**config.mk**
```make
export PLATFORM = ihp-sg13g2
export DESIGN_NAME = calc_alu_arbiter
export DESIGN_NICKNAME = d
export VERILOG_FILES = /design/src/rtl/calc_alu_arbiter.sv
export SDC_FILE = /design/constraint.sdc
export NUM_CORES = 1
export LEC_CHECK = 0
export BUFFER_PORTS_ARGS = -buffer_cell sg13g2_buf_1
export CORE_UTILIZATION = 25
export DETAILED_ROUTE_END_ITERATION = 12
export PLACE_DENSITY = 0.53
export SLEW_MARGIN = 20
export SYNTH_ARGS = -nofsm -noshare
export SYNTH_HDL_FRONTEND = slang
export SYNTH_SLANG_ARGS = --single-unit
export TNS_END_PERCENT = 50
```
**constraint.sdc**
```tcl
create_clock -name clk -period 1.8 [get_ports clk]
set_input_delay 0.27 -clock clk [delete_from_list [all_inputs] [get_ports clk]]
set_output_delay 0.27 -clock clk [all_outputs]
set_load 0.1 [all_outputs]
```
**src/rtl/calc_alu_arbiter.sv**
```systemverilog
// calc_alu_arbiter: round-robin arbiter sharing one multi-cycle ALU between two requesters.
// Define CALC_TIMEOUT_EN to abort a WAIT that lasts TIMEOUT cycles without alu_done.
module calc_alu_arbiter #(
   parameter int DATA_W  = 16,
   parameter int OP_W    = 4,
   parameter int TIMEOUT = 255
) (
   input  logic              clk,
   input  logic              rst,
   input  logic              req0_valid,
   input  logic [DATA_W-1:0] req0_a,
   input  logic [DATA_W-1:0] req0_b,
   input  logic [OP_W-1:0]   req0_op,
   output logic              req0_ready,
   output logic              rsp0_valid,
   output logic [DATA_W-1:0] rsp0_result,
   output logic              rsp0_err,
   input  logic              req1_valid,
   input  logic [DATA_W-1:0] req1_a,
   input  logic [DATA_W-1:0] req1_b,
   input  logic [OP_W-1:0]   req1_op,
   output logic              req1_ready,
   output logic              rsp1_valid,
   output logic [DATA_W-1:0] rsp1_result,
   output logic              rsp1_err,
   output logic              alu_start,
   output logic [DATA_W-1:0] alu_a,
   output logic [DATA_W-1:0] alu_b,
   output logic [OP_W-1:0]   alu_op,
   input  logic              alu_done,
   input  logic [DATA_W-1:0] alu_result,
   output logic              busy,
   output logic              grant_id
);
   typedef enum logic [1:0] {IDLE, ISSUE, WAIT, RESP} state_t;
   state_t            state_q, state_d;
   logic              prio_q, prio_d;
   logic              grant_q, grant_d;
   logic              start_q, start_d;
   logic              v0_q, v0_d, v1_q, v1_d;
   logic [DATA_W-1:0] a_q, a_d, b_q, b_d;
   logic [DATA_W-1:0] res0_q, res0_d, res1_q, res1_d;
   logic [OP_W-1:0]   op_q, op_d;
   logic              acc, win1, fin, timeout_hit;
   logic [DATA_W-1:0] res_in;

   if (TIMEOUT < 1) begin : g_bad_timeout
      $error("TIMEOUT must be at least 1");
   end

   // On a tie prio_q names the requester that was not served last.
   assign win1 = req1_valid & (~req0_valid | prio_q);
   assign acc = (state_q == IDLE) & (req0_valid | req1_valid);
   assign req0_ready = ~rst & acc & ~win1;
   assign req1_ready = ~rst & acc & win1;
   assign fin = alu_done | timeout_hit;
   assign res_in = alu_done ? alu_result : '0;

`ifdef CALC_TIMEOUT_EN
   localparam int CW = $clog2(TIMEOUT + 1);
   logic [CW-1:0] cnt_q, cnt_d;
   logic          e0_q, e0_d, e1_q, e1_d;
   assign timeout_hit = (state_q == WAIT) & (cnt_q == CW'(TIMEOUT - 1));
   // Counter idles at zero outside WAIT, so it is already clear on WAIT entry.
   always_comb begin
      cnt_d = (state_q == WAIT) ? cnt_q + 1'b1 : '0;
      e0_d = timeout_hit & ~alu_done & ~grant_q;
      e1_d = timeout_hit & ~alu_done & grant_q;
   end
   always_ff @(posedge clk or posedge rst) begin
      if (rst) begin
         cnt_q <= '0;
         e0_q <= 1'b0;
         e1_q <= 1'b0;
      end else begin
         cnt_q <= cnt_d;
         e0_q <= e0_d;
         e1_q <= e1_d;
      end
   end
   assign rsp0_err = e0_q;
   assign rsp1_err = e1_q;
`else
   assign timeout_hit = 1'b0;
   assign rsp0_err = 1'b0;
   assign rsp1_err = 1'b0;
`endif

   always_comb begin
      state_d = state_q;
      prio_d = prio_q;
      grant_d = grant_q;
      start_d = 1'b0;
      v0_d = 1'b0;
      v1_d = 1'b0;
      a_d = a_q;
      b_d = b_q;
      op_d = op_q;
      res0_d = res0_q;
      res1_d = res1_q;
      case (state_q)
         IDLE: if (acc) begin
            state_d = ISSUE;
            grant_d = win1;
            start_d = 1'b1;
            a_d = win1 ? req1_a : req0_a;
            b_d = win1 ? req1_b : req0_b;
            op_d = win1 ? req1_op : req0_op;
         end
         ISSUE: state_d = WAIT;
         WAIT: if (fin) begin
            state_d = RESP;
            v0_d = ~grant_q;
            v1_d = grant_q;
            res0_d = grant_q ? res0_q : res_in;
            res1_d = grant_q ? res_in : res1_q;
         end
         default: begin
            state_d = IDLE;
            prio_d = ~grant_q;
         end
      endcase
   end

   always_ff @(posedge clk or posedge rst) begin
      if (rst) begin
         state_q <= IDLE;
         prio_q <= 1'b0;
         grant_q <= 1'b0;
         start_q <= 1'b0;
         v0_q <= 1'b0;
         v1_q <= 1'b0;
         a_q <= '0;
         b_q <= '0;
         op_q <= '0;
         res0_q <= '0;
         res1_q <= '0;
      end else begin
         state_q <= state_d;
         prio_q <= prio_d;
         grant_q <= grant_d;
         start_q <= start_d;
         v0_q <= v0_d;
         v1_q <= v1_d;
         a_q <= a_d;
         b_q <= b_d;
         op_q <= op_d;
         res0_q <= res0_d;
         res1_q <= res1_d;
      end
   end

   assign busy = state_q != IDLE;
   assign grant_id = grant_q;
   assign alu_start = start_q;
   assign alu_a = a_q;
   assign alu_b = b_q;
   assign alu_op = op_q;
   assign rsp0_valid = v0_q;
   assign rsp1_valid = v1_q;
   assign rsp0_result = res0_q;
   assign rsp1_result = res1_q;
endmodule

```
[Yosys cells after proc, flatten, opt, wreduce, memory -nomap -nowiden]
Cells that the tools add are included.
Cells by class
  equality and inequality tests: 4
  multiplexer cells: 12
  bitwise operators: 11
  reduce and logical (&&, ||, !) cells: 7
Operator list (count)
  $mux 16: 2
  $mux 1: 6
  $pmux 2 s3: 1
  $reduce_and 3->1: 2
  $and 1x1->1: 5
  $mux 2: 2
  $mux 4: 1
  $ne 2x2->1 const B: 2
  $not 1->1: 4
  $reduce_and 2->1: 2
  $reduce_or 3->1: 1
  $eq 2x1->1 const B: 1
  $eq 2x2->1 const B: 1
  $logic_not 2->1: 1
  $or 1x1->1: 2
  $reduce_bool 2->1: 1
Word-level totals
  bits in registers: 75
  input bits: 93
  output and inout bits: 77
  word-level logic and storage cells: 45

[Logic depth before layout (Yosys ltp)]
Gate-level depths: netlist of the first run.
  depth in word-level cells: 5
  depth in mapped cells: 5
  gate-level depth less buffers: 4

[Worst setup path before layout of the first run]
OpenSTA, ideal clock, no wires.
  kind: input to output
  start point: input port rst
  end point: output port req0_ready
  arrival: 2.178 ns
  data required time: 1.530 ns
  slack: -0.648 ns
  stages: 3
  buffers on the path: 0
  cells stage by stage: inv_1 o21ai_1 nor2_1
Between the ends
  cells in the longest elaborated chain, start to end: 3
RTL lines
  from (decl): line 9  | input logic rst,
  $not 1->1: line 54  | assign req0_ready = ~rst & acc & ~win1;
  $and 1x1->1 (2 in series): line 54
  to (decl): line 14  | output logic req0_ready,
Every way passes these cells.

[Final worst setup path of the first run]
  start point: register state_q[0]
  end point: output port busy
Between the ends
  cells in the longest elaborated chain, start to end: 1
RTL lines
  from (decl): line 36  | state_t state_q, state_d;
  from (signal assigned): line 139  | state_q <= state_d;
  $reduce_bool 2->1: line 153  | assign busy = state_q != IDLE;
  to (decl): line 32  | output logic busy,
Every way passes these cells.

==> flow_summary_export.csv, run 1 <==
group,metric,value,unit
yosys,netlist_area,6520,µm²
timing,timing.fmax,671,MHz
setup_path,r2r_end,"alu_b[12]",
min_path,hold_start,"req0_a[6]",
yosys,synth_warnings,1,
detailed_routing,metal2Wirelength,8.96,mm
setup_path,end_kind,"output port",
detailed_routing,drt-pass1-iter-count,4,
yosys,seq_area_frac_synth,56.3,%
detailed_routing,final_antenna_net_count,0,
floorplan,core,25500,µm²
detailed_routing,routed_via_density,5.79,
cts,cts_max_level,4,
cells_and_area,fin_cells,567,
timing,min_period,1.49,ns
floorplan,initial_core_util,25.6,%
power,ir_drop,10.7,mV
floorplan,die_y,197,µm
timing,min_period_over_period,82.8,%
job,maxCapViolCount,0,
cells_and_area,fillers,1681,
setup_path,path_cells,"nor2_1 -> inv_1 -> buf_1 -> buf_2",
floorplan,tap-cell-count,0,
placed_design,gp_congestion,0.573,
setup_path,required,1.53,ns
detailed_routing,drt-initial-drc-count,203,
setup_path,worst_ep_arrival_time,1.22,ns
cells_and_area,layout_commonest_cell,"buf_1",
setup_path,reg2regPathDepth,5,
placed_design,io_buffers,167,
timing,tightestPinTransition,0.468,ns
yosys,ys_ff_latch,75,
yosys,syn_area_per_cell,18.9,µm²
cts,cts_tree,"done",
setup_path,crit_type,"reg2out",
detailed_routing,wirelength,18.1,mm
cts,cts_buffer_depth,2,
global_route,grt_usage,6.42,%
setup_path,worstReg2RegStart,"state_q[0]",
cells_and_area,final_layout_size_suffix_gt1_share,7.23,%
floorplan,die_w,197,µm
run_status,violations,"max-fanout violations",
cells_and_area,nNetsFinal,657,
cells_and_area,area_delta_synth_final,34.1,%
timing,drv_fanout,1,
placed_design,dpl.cell_count,545,
placed_design,dp_hpwl,14.9,mm
floorplan,placementRows,42,
yosys,synth_cell_types,21,
run_status,status,"finished with violations",
min_path,min_path_cells,3,
timing,drv_slew,0,
cts,cts_resized,0,
setup_path,rrSetupSlack,0.55,ns
detailed_routing,wl_per_cell,32.0,µm
setup_path,critPathMaxFanout,8,
detailed_routing,highest_layer,"Metal4",
detailed_routing,dr_wl_metal3,8.98,mm
global_route,grt_pass1_wl,27.5,mm
power,leakage,1090,nW
detailed_routing,dr_wl_metal4,201,µm
min_path,worstHoldPathType,"in2reg",
timing,hold_viol_final,0,
power,power_per_cell_area,1140,nW/µm²
setup_path,cp_slowest_cell,"buf_2",
timing,setup_violations,0,
cts,clock_sinks,75,
yosys,synth-main-ff-cell,"dfrbpq_1",
yosys,syn_inst,345,
cells_and_area,n_antenna_cell,0,
setup_path,slowest_delay,0.22,ns
min_path,min_to,"alu_a[6]",
global_route,grt_pass1_vias,3719,
cells_and_area,multi_input_area,2340,µm²
global_route,grt_max_degree,17,
cells_and_area,mostFrequentLayoutCells,"buf_1 (226), dfrbpq_1 (75), inv_1 (46)",
cts,cts_root_buf,"buf_8",
floorplan,ios,170,
cells_and_area,register_area,3670,µm²
cts,insertion_delay,0.30,ns
timing,finalSetupTns,0,ns
cts,postCtsSetupRepairBufs,0,
global_route,antenna_found_initial,0,
cts,cts_hold_buf,0,
cts,clkTransAtPathRegs,0.03,ns
detailed_routing,via_count,3282,
timing,rsz0062_at_grt,"false",
floorplan,die-area,38600,µm²
timing,finClkSkew,0.00812,ns
timing,relSlewSlack,81.3,%
global_route,overflow,0,
detailed_routing,drcViolationCount,0,
cts,numCtsBuffers,17,
setup_path,start_kind,"flip-flop",
-- power breakdown --
part	switching [W]	total (W)	internal, W
sequential	0.000265	0.00363	0.00337
clock	0.000567	0.00190	0.00134
combinational	0.00360	0.00445	0.000852
total	0.00443	0.00999	0.00555
-- metrics by stage --
step	hold slack [ns]	cell area, µm²	setup slack [ns]	utilization (%)	total power, W
global placement	0.286	7970	0.478	31.2	0.00811
finish	0.148	8750	0.309	34.3	0.00999
floorplan	0.269	6540	0.174	-	0.00727
global route	0.122	8750	0.165	34.3	0.0104
CTS	0.131	8750	0.287	34.3	0.0101
detailed placement	0.287	7970	0.445	31.2	0.00813
-- logic make-up (layout without fill, tap and decap cells) --
family          Yosys count  count (layout)  synth area share, %
simple gates             50              50                 6.87
flops                    75              75                 56.3
mux                      32              32                 9.29
buf+inv                  75             296                 7.73
xor+xnor                  1               1                0.223
other cells               1               2                0.111
compound gates          111             111                 19.4
-- registers in the layout, indices dropped and copies added (netlist names), 2 cells and up --
| name | cells |
|---|---|
| alu_a | 16 |
| alu_b | 16 |
| alu_op | 4 |
| rsp0_result | 16 |
| rsp1_result | 16 |
| state_q | 2 |
-- Yosys cell counts (2+ instances only) --
library cell,count,share of area [%]
mux2_2,14,4.3
buf_8,2,0.72
mux2_1,18,5.0
dfrbpq_1,75,56
nor2_1,3,0.33
and2_1,36,5.0
o21ai_1,39,5.4
a22oi_1,36,6.0
nand2_1,4,0.45
nor2_2,2,0.33
buf_2,2,0.28
inv_1,42,3.5
buf_1,29,3.2
a221oi_1,36,8.0
-- final cells by class --
cell class                 count  area share [%]
tie                            2           0.166
inverter                      42            2.63
multi-input combinational    194            26.8
sequential                    75            42.0
clock inverter                 5           0.311
timing repair buffer         232            19.5
clock buffer                  17            8.57
-- worst max-delay path by stage --
| stage | startpoint | end | slack (ns) |
|---|---|---|---|
| finish | state_q[0] | busy | 0.31 |
| global route | state_q[0] | busy | 0.17 |
| CTS | state_q[0] | busy | 0.29 |
| detailed placement | req1_valid | alu_b[11] | 0.45 |
| global placement | req1_valid | alu_b[12] | 0.48 |
| floorplan | req0_valid | req1_ready | 0.17 |
-- routing by layer --
metal	vias up	GRT usage, %
Metal1	1738	-
Metal2	1505	14.8
Metal3	39	11.2
Metal4	0	0
Metal5	-	0
-- worst max-delay path, delay by kind of cell, from the launching register on --
| kind | cells | cell delay (ns) |
|---|---|---|
| flip-flops | 1 | 0.20 |
| buffers and inverters | 3 | 0.59 |
| AND/OR/NAND/NOR | 1 | 0.14 |
No activity file was read; power rests on OpenSTA's default activity.
==> inputs of run 2 (changes only) <==
- ABC_AREA: default -> 1
- PLACE_DENSITY: 0.53 -> 0.52
- clock period: 1.8 -> 1.4 ns (I/O delays scaled with it)
==> run 2 against run 1 <==
Compared with the run above:
- the flow still finishes with violations (max-fanout violations)
- non-clock buffer count down 11
- synthesized cell count up 34%
- first-iteration DRC count down 17%
- sequential share of layout area down 0.31 points
- cell count up 19%
- die area up 1.3%
- largest cell class unchanged
- highest routed layer unchanged
==> flow_summary_export.csv, run 2 <==
group,metric,value,unit
run_status,status,"finished with violations",
run_status,violations,"max-fanout violations",
yosys,syn_inst,462,
floorplan,core,25800,µm²
detailed_routing,final_antenna_net_count,0,
yosys,synth_warnings,1,
setup_path,r2r_end,"rsp1_result[7]",
cells_and_area,fin_cells,677,
setup_path,required,1.19,ns
cts,clock_sinks,75,
cells_and_area,final_layout_size_suffix_gt1_share,6.06,%
yosys,seq_area_frac_synth,55.5,%
yosys,synth-main-ff-cell,"dfrbpq_1",
global_route,grt_pass1_vias,3696,
timing,finClkSkew,0.0132,ns
timing,drv_slew,0,
global_route,antenna_found_initial,0,
power,p_comb_share,42.6,%
yosys,synth_top_area_share,55.5,%
min_path,min_path_cells,3,
timing,drv_fanout,1,
yosys,synth_most_common_cell,"nand2_1",
timing,min_period,1.26,ns
floorplan,die_y,198,µm
power,p_int,0.00688,W
floorplan,ios,170,
setup_path,rrSetupSlack,0.27,ns
setup_path,worst_ep_arrival_time,1.05,ns
job,maxCapViolCount,0,
setup_path,path_delay_family,"simple AND/OR/NAND/NOR gates",
setup_path,end_kind,"output port",
min_path,worstHoldPathType,"in2reg",
floorplan,placementRows,42,
power,seqPwrFrac,37.6,%
timing,min_period_over_period,89.9,%
power,p_sw,0.00541,W
global_route,grt_max_degree,17,
cells_and_area,n_antenna_cell,0,
timing,relSlewSlack,81.8,%
detailed_routing,drt-pass1-iter-count,4,
detailed_routing,wirelength,17.3,mm
power,leakage,1090,nW
detailed_routing,drcViolationCount,0,
detailed_routing,wl_per_cell,25.6,µm
placed_design,io_buffers,167,
cells_and_area,area_delta_synth_final,33.0,%
yosys,netlist_area,6620,µm²
floorplan,die_w,198,µm
cts,insertion_delay,0.30,ns
power,ir_drop,27.4,mV
power,p_clk_share,19.8,%
setup_path,path_common_cell,"nand2_1",
detailed_routing,drt-initial-drc-count,169,
cts,postCtsSetupRepairBufs,0,
cts,cts_hold_buf,0,
global_route,grt_usage,6.07,%
yosys,synth_cell_types,16,
min_path,hold_start,"alu_result[15]",
setup_path,cp_slowest_cell,"dfrbpq_1",
placed_design,dpl.cell_count,655,
min_path,min_to,"rsp0_result[15]",
yosys,yosys-top-cells-area,"dfrbpq_1 (55%), nand2_1 (16%), nand3_1 (10%)",
cts,cts_resized,0,
placed_design,pre_cts_slack,0.244,ns
detailed_routing,routed_via_density,5.12,
cts,cts_tree,"done",
timing,hold_viol_final,0,
cts,cts_max_level,4,
cts,clkTransAtPathRegs,0.03,ns
timing,rsz0062_at_grt,"false",
timing,finalSetupTns,0,ns
power,power_per_cell_area,1390,nW/µm²
setup_path,slowest_delay,0.18,ns
timing,fin_ws,0.141,ns
cts,numCtsBuffers,17,
setup_path,path_cells,"inv_1 -> nand2_1 -> nand2_1 -> inv_1 -> nand2_1 -> nor2_1 -> buf_8",
timing,setup_violations,0,
setup_path,reg2regPathDepth,5,
yosys,syn_area_per_cell,14.3,µm²
floorplan,die-area,39100,µm²
cts,cts_buffer_depth,2,
placed_design,gp_congestion,0.488,
cells_and_area,layout_commonest_cell,"buf_1",
cells_and_area,mostFrequentLayoutCells,"buf_1 (202), nand2_1 (145), inv_1 (99)",
floorplan,initial_core_util,25.7,%
yosys,ys_ff_latch,75,
placed_design,dp_hpwl,14.4,mm
setup_path,worstReg2RegStart,"state_q[1]",
power,p_sw_share,44.0,%
setup_path,crit_type,"reg2out",
global_route,grt_pass1_wl,26.1,mm
yosys,synth_common_cells,"nand2_1 (145), inv_1 (95), dfrbpq_1 (75)",
floorplan,tap-cell-count,0,
detailed_routing,via_count,3465,
global_route,overflow,0,
cells_and_area,nNetsFinal,767,
setup_path,critPathMaxFanout,2,
setup_path,crit_buf_inv,3,
timing,tightestPinTransition,0.457,ns
cts,cts_root_buf,"buf_8",
timing,timing.fmax,795,MHz
yosys,yosys.area.top_type,"dfrbpq_1",
setup_path,start_kind,"flip-flop",
==> run 2: cell types whose count changed after synthesis, sizes merged, moves of 4 or more <==
| cell | previous run | this run |
|---|---|---|
| a221oi | 36 | 0 |
| a22oi | 36 | 0 |
| inv | 42 | 96 |
| and2 | 36 | 0 |
| nand3 | 1 | 74 |
| o21ai | 39 | 34 |
| mux2 | 32 | 0 |
| buf | 33 | 29 |
| nand2 | 4 | 145 |
==> run 2: power groups by stage <==
| stage | logic, W | registers, W | clock network, W |
|---|---|---|---|
| finish | 0.00524 | 0.00462 | 0.00243 |
| global route | 0.00554 | 0.00471 | 0.00259 |
| CTS | 0.00531 | 0.00464 | 0.00249 |
| detailed placement | 0.00530 | 0.00466 | 0 |
| global placement | 0.00529 | 0.00463 | 0 |
| floorplan | 0.00115 | 0.00775 | 0 |
==> run 2: final cells by class <==
class / count / area [µm²]
Inverter: 96 / 526
Tie cell: 2 / 14.5
Timing Repair Buffer: 221 / 1700
Sequential cell: 75 / 3670
Clock buffer: 17 / 749
Clock inverter: 5 / 27.2
Fill cell: 1756 / 16900
Multi-Input combinational cell: 261 / 2120
==> run 2: worst max-delay path by stage <==
stage / startpoint / cells after the start / slack (ns) / to
floorplan: state_q[0] / 6 / -0.20 / req0_ready
global placement: state_q[1] / 5 / 0.30 / rsp1_result[4]
detailed placement: state_q[1] / 6 / 0.24 / rsp1_result[6]
CTS: prio_q / 7 / 0.11 / req1_ready
global route: prio_q / 7 / 0.04 / req1_ready
finish: prio_q / 7 / 0.14 / req1_ready
==> run 2: layer usage <==
metal | GRT usage [%] | vias up | routed length, µm | part of all wire, %
Metal1 | - | 1889 | - | -
Metal2 | 16.0 | 1531 | 9980 | 58
Metal3 | 9.02 | 45 | 7090 | 41
Metal4 | 0 | 0 | 259 | 1.5
Metal5 | 0 | - | 0 | 0
==> run 2: kinds of logic (layout without fill, tap and decap cells) <==
logic type / after synthesis / count (layout) / synth area share (%)
other: 1 / 2 / 0.110
AO/OA/AOI/OAI: 35 / 35 / 4.85
buffers and inverters: 125 / 339 / 12.6
AND/OR/NAND/NOR: 226 / 226 / 27.0
flip-flops: 75 / 75 / 55.5
==> run 2: stage by stage <==
step | util (%) | total power, W | hold WS [ns] | instance area [µm²]
detailed placement | 31.2 | 0.00996 | 0.280 | 8030
floorplan | - | 0.00890 | 0.268 | 6640
global route | 34.2 | 0.0128 | 0.0591 | 8810
CTS | 34.2 | 0.0124 | 0.0802 | 8810
global placement | 31.2 | 0.00992 | 0.276 | 8030
finish | 34.2 | 0.0123 | 0.0971 | 8810
==> run 2: tightest hold or removal path: stages <==
cell and delay (ns):
buf_1 0.05, inv_1 0.04, o21ai_1 0.06
==> inputs of run 3 (changes only) <==
- CTS_BUF_LIST: default -> sg13g2_buf_2
- REMOVE_ABC_BUFFERS: default -> 1
==> run 3 against run 2 <==
Compared with the run above:
- clock power shrank 70%
- sequential power hardly changed
- total power decreased by 14%
- the run still ends with max-fanout violations unresolved
- fmax shrank 2.7%
- clock skew decreased by 0.0062 ns
- global-route usage shrank 0.25 points
- worst setup slack got worse by 0.035 ns
- register-to-register slack got worse by 0.02 ns
- critical endpoint is now req0_ready
- core utilization fell by 2.2 points
==> flow_summary_export.csv, run 3 (same netlist as run 2, synthesis figures left out) <==
group,metric,value,unit
timing,rsz0062_at_grt,"true",
cells_and_area,nNetsFinal,773,
detailed_routing,drt-initial-drc-count,115,
floorplan,placementRows,42,
placed_design,io_buffers,167,
floorplan,initial_core_util,25.7,%
cells_and_area,area_delta_synth_final,24.5,%
global_route,overflow,0,
detailed_routing,drt-pass1-iter-count,4,
detailed_routing,drcViolationCount,0,
setup_path,required,1.19,ns
cts,cts_tree,"done",
power,power_per_cell_area,1280,nW/µm²
timing,setup_violations,0,
global_route,antenna_found_initial,0,
detailed_routing,dr_wl_metal3,8.71,mm
cells_and_area,n_antenna_cell,0,
timing,min_period_over_period,92.4,%
cts,insertion_delay,0.35,ns
timing,min_period,1.29,ns
cells_and_area,layout_commonest_cell,"buf_1",
min_path,worstHoldPathType,"in2reg",
detailed_routing,final_antenna_net_count,0,
setup_path,critPathMaxFanout,3,
cts,cts_root_buf,"buf_2",
timing,hold_slack,0.0523,ns
cells_and_area,mostFrequentLayoutCells,"buf_1 (215), nand2_1 (144), inv_1 (99)",
timing,relSlewSlack,81.4,%
detailed_routing,wirelength,16.9,mm
cts,clkTransAtPathRegs,0.06,ns
global_route,grt_pass1_wl,25.3,mm
timing,hold_viol_final,0,
detailed_routing,routed_via_density,5.03,
cts,clock_sinks,75,
setup_path,rrSetupSlack,0.25,ns
setup_path,r2r_end,"alu_a[7]",
floorplan,ios,170,
global_route,grt_pass1_vias,3687,
detailed_routing,dr_wl_metal4,126,µm
timing,tightestPinTransition,0.467,ns
cells_and_area,final_layout_size_suffix_gt1_share,5.56,%
timing,drv_fanout,1,
run_status,status,"finished with violations",
timing,finalSetupTns,0,ns
global_route,grt_usage,5.82,%
floorplan,die_w,198,µm
global_route,grt_max_degree,17,
floorplan,die-area,39100,µm²
setup_path,worstReg2RegStart,"state_q[1]",
detailed_routing,via_count,3436,
floorplan,tap-cell-count,0,
setup_path,reg2regPathDepth,8,
setup_path,slowest_delay,0.21,ns
setup_path,worst_ep_arrival_time,1.08,ns
floorplan,core,25800,µm²
timing,drv_slew,0,
power,leakage,1110,nW
floorplan,die_y,198,µm
detailed_routing,wl_per_cell,24.7,µm
timing,timing.fmax,773,MHz
detailed_routing,metal2Wirelength,8.02,mm
min_path,hold_start,"alu_result[2]",
placed_design,dp_hpwl,14.2,mm
placed_design,gp_congestion,0.557,
min_path,min_to,"rsp0_result[2]",
setup_path,crit_type,"reg2out",
timing,finClkSkew,0.00705,ns
cts,cts_max_level,4,
setup_path,cp_slowest_cell,"dfrbpq_2",
setup_path,start_kind,"flip-flop",
min_path,min_path_cells,3,
run_status,violations,"max-fanout violations",
job,maxCapViolCount,0,
cts,numCtsBuffers,17,
power,ir_drop,14.7,mV
cts,cts_buffer_depth,2,
cts,cts_hold_buf,0,
setup_path,end_kind,"output port",
setup_path,path_cells,"nor2_2 -> inv_2 -> nor2_2 -> inv_2 -> nor3_2 -> buf_8",
[run 3: changes by cell type in the layout (fill, tap and decap cells not counted)]
cell / previous run / this run
nand2_1: 145 / 144
nor2_2: 2 / 3
buf_8: 4 / 2
buf_1: 202 / 215
nand2_2: 0 / 1
buf_2: 12 / 23
dfrbpq_1: 75 / 73
nor2_1: 2 / 1
dfrbpq_2: 0 / 2
buf_16: 16 / 0
[run 3: layout make-up]
class	count	area, µm²
Sequential cell	75	3680
Inverter	96	526
Clock inverter	5	27.2
Clock buffer	17	154
Tie cell	2	14.5
Fill cell	1776	17500
Timing Repair Buffer	227	1720
Multi-Input combinational cell	261	2120
[run 3: where the power goes]
part           internal (W)  total, W  switching (W)
Combinational      0.000870   0.00526        0.00439
Clock              0.000247  0.000727       0.000478
Sequential          0.00427   0.00461       0.000340
[run 3: worst max-delay path by stage]
stage,start,endpoint,cells past startpoint
floorplan,state_q[0],req0_ready,5
detailed placement,req0_valid,alu_op[0],8
finish,state_q[1],req0_ready,6
CTS,state_q[0],req0_ready,6
global route,state_q[0],req0_ready,6
global placement,req1_valid,alu_a[12],8
[run 3: worst max-delay path, delay by kind of cell, from the launching register on]
kind	cells	cell delay [ns]
buffers and inverters	3	0.24
flip-flops	1	0.21
AND/OR/NAND/NOR	3	0.29
[run 3: stage by stage]
| step | util [%] | power [W] | worst slack (ns) | instances | instance area, µm² |
|---|---|---|---|---|---|
| 3_5_place_dp | 31.1 | 0.00995 | 0.197 | 658 | 8020 |
| 3_3_place_gp | 31.1 | 0.00992 | 0.190 | 658 | 8020 |
| 2_1_floorplan | - | 0.00877 | -1.27 | 434 | 6320 |
| 5_1_grt | 32.0 | 0.0111 | -0.0188 | 683 | 8240 |
| 6_report | 32.0 | 0.0106 | 0.107 | 683 | 8240 |
| 4_1_cts | 31.9 | 0.0107 | 0.0356 | 680 | 8210 |
[run 3: what timing repair did]
action	in CTS	in global routing
gates cloned	0	0
setup buffers	0	3
endpoints found under the setup margin	1	3
gates resized for setup	1	5
pin swaps	0	3
[run 3: routing by layer]
layer	global-route usage [%]	part of all wire, %	vias to the layer above
Metal1	-	-	1884
Metal2	12.8	48	1520
Metal3	10.5	52	30
Metal4	0.0567	0.75	2
Metal5	0	0.012	-
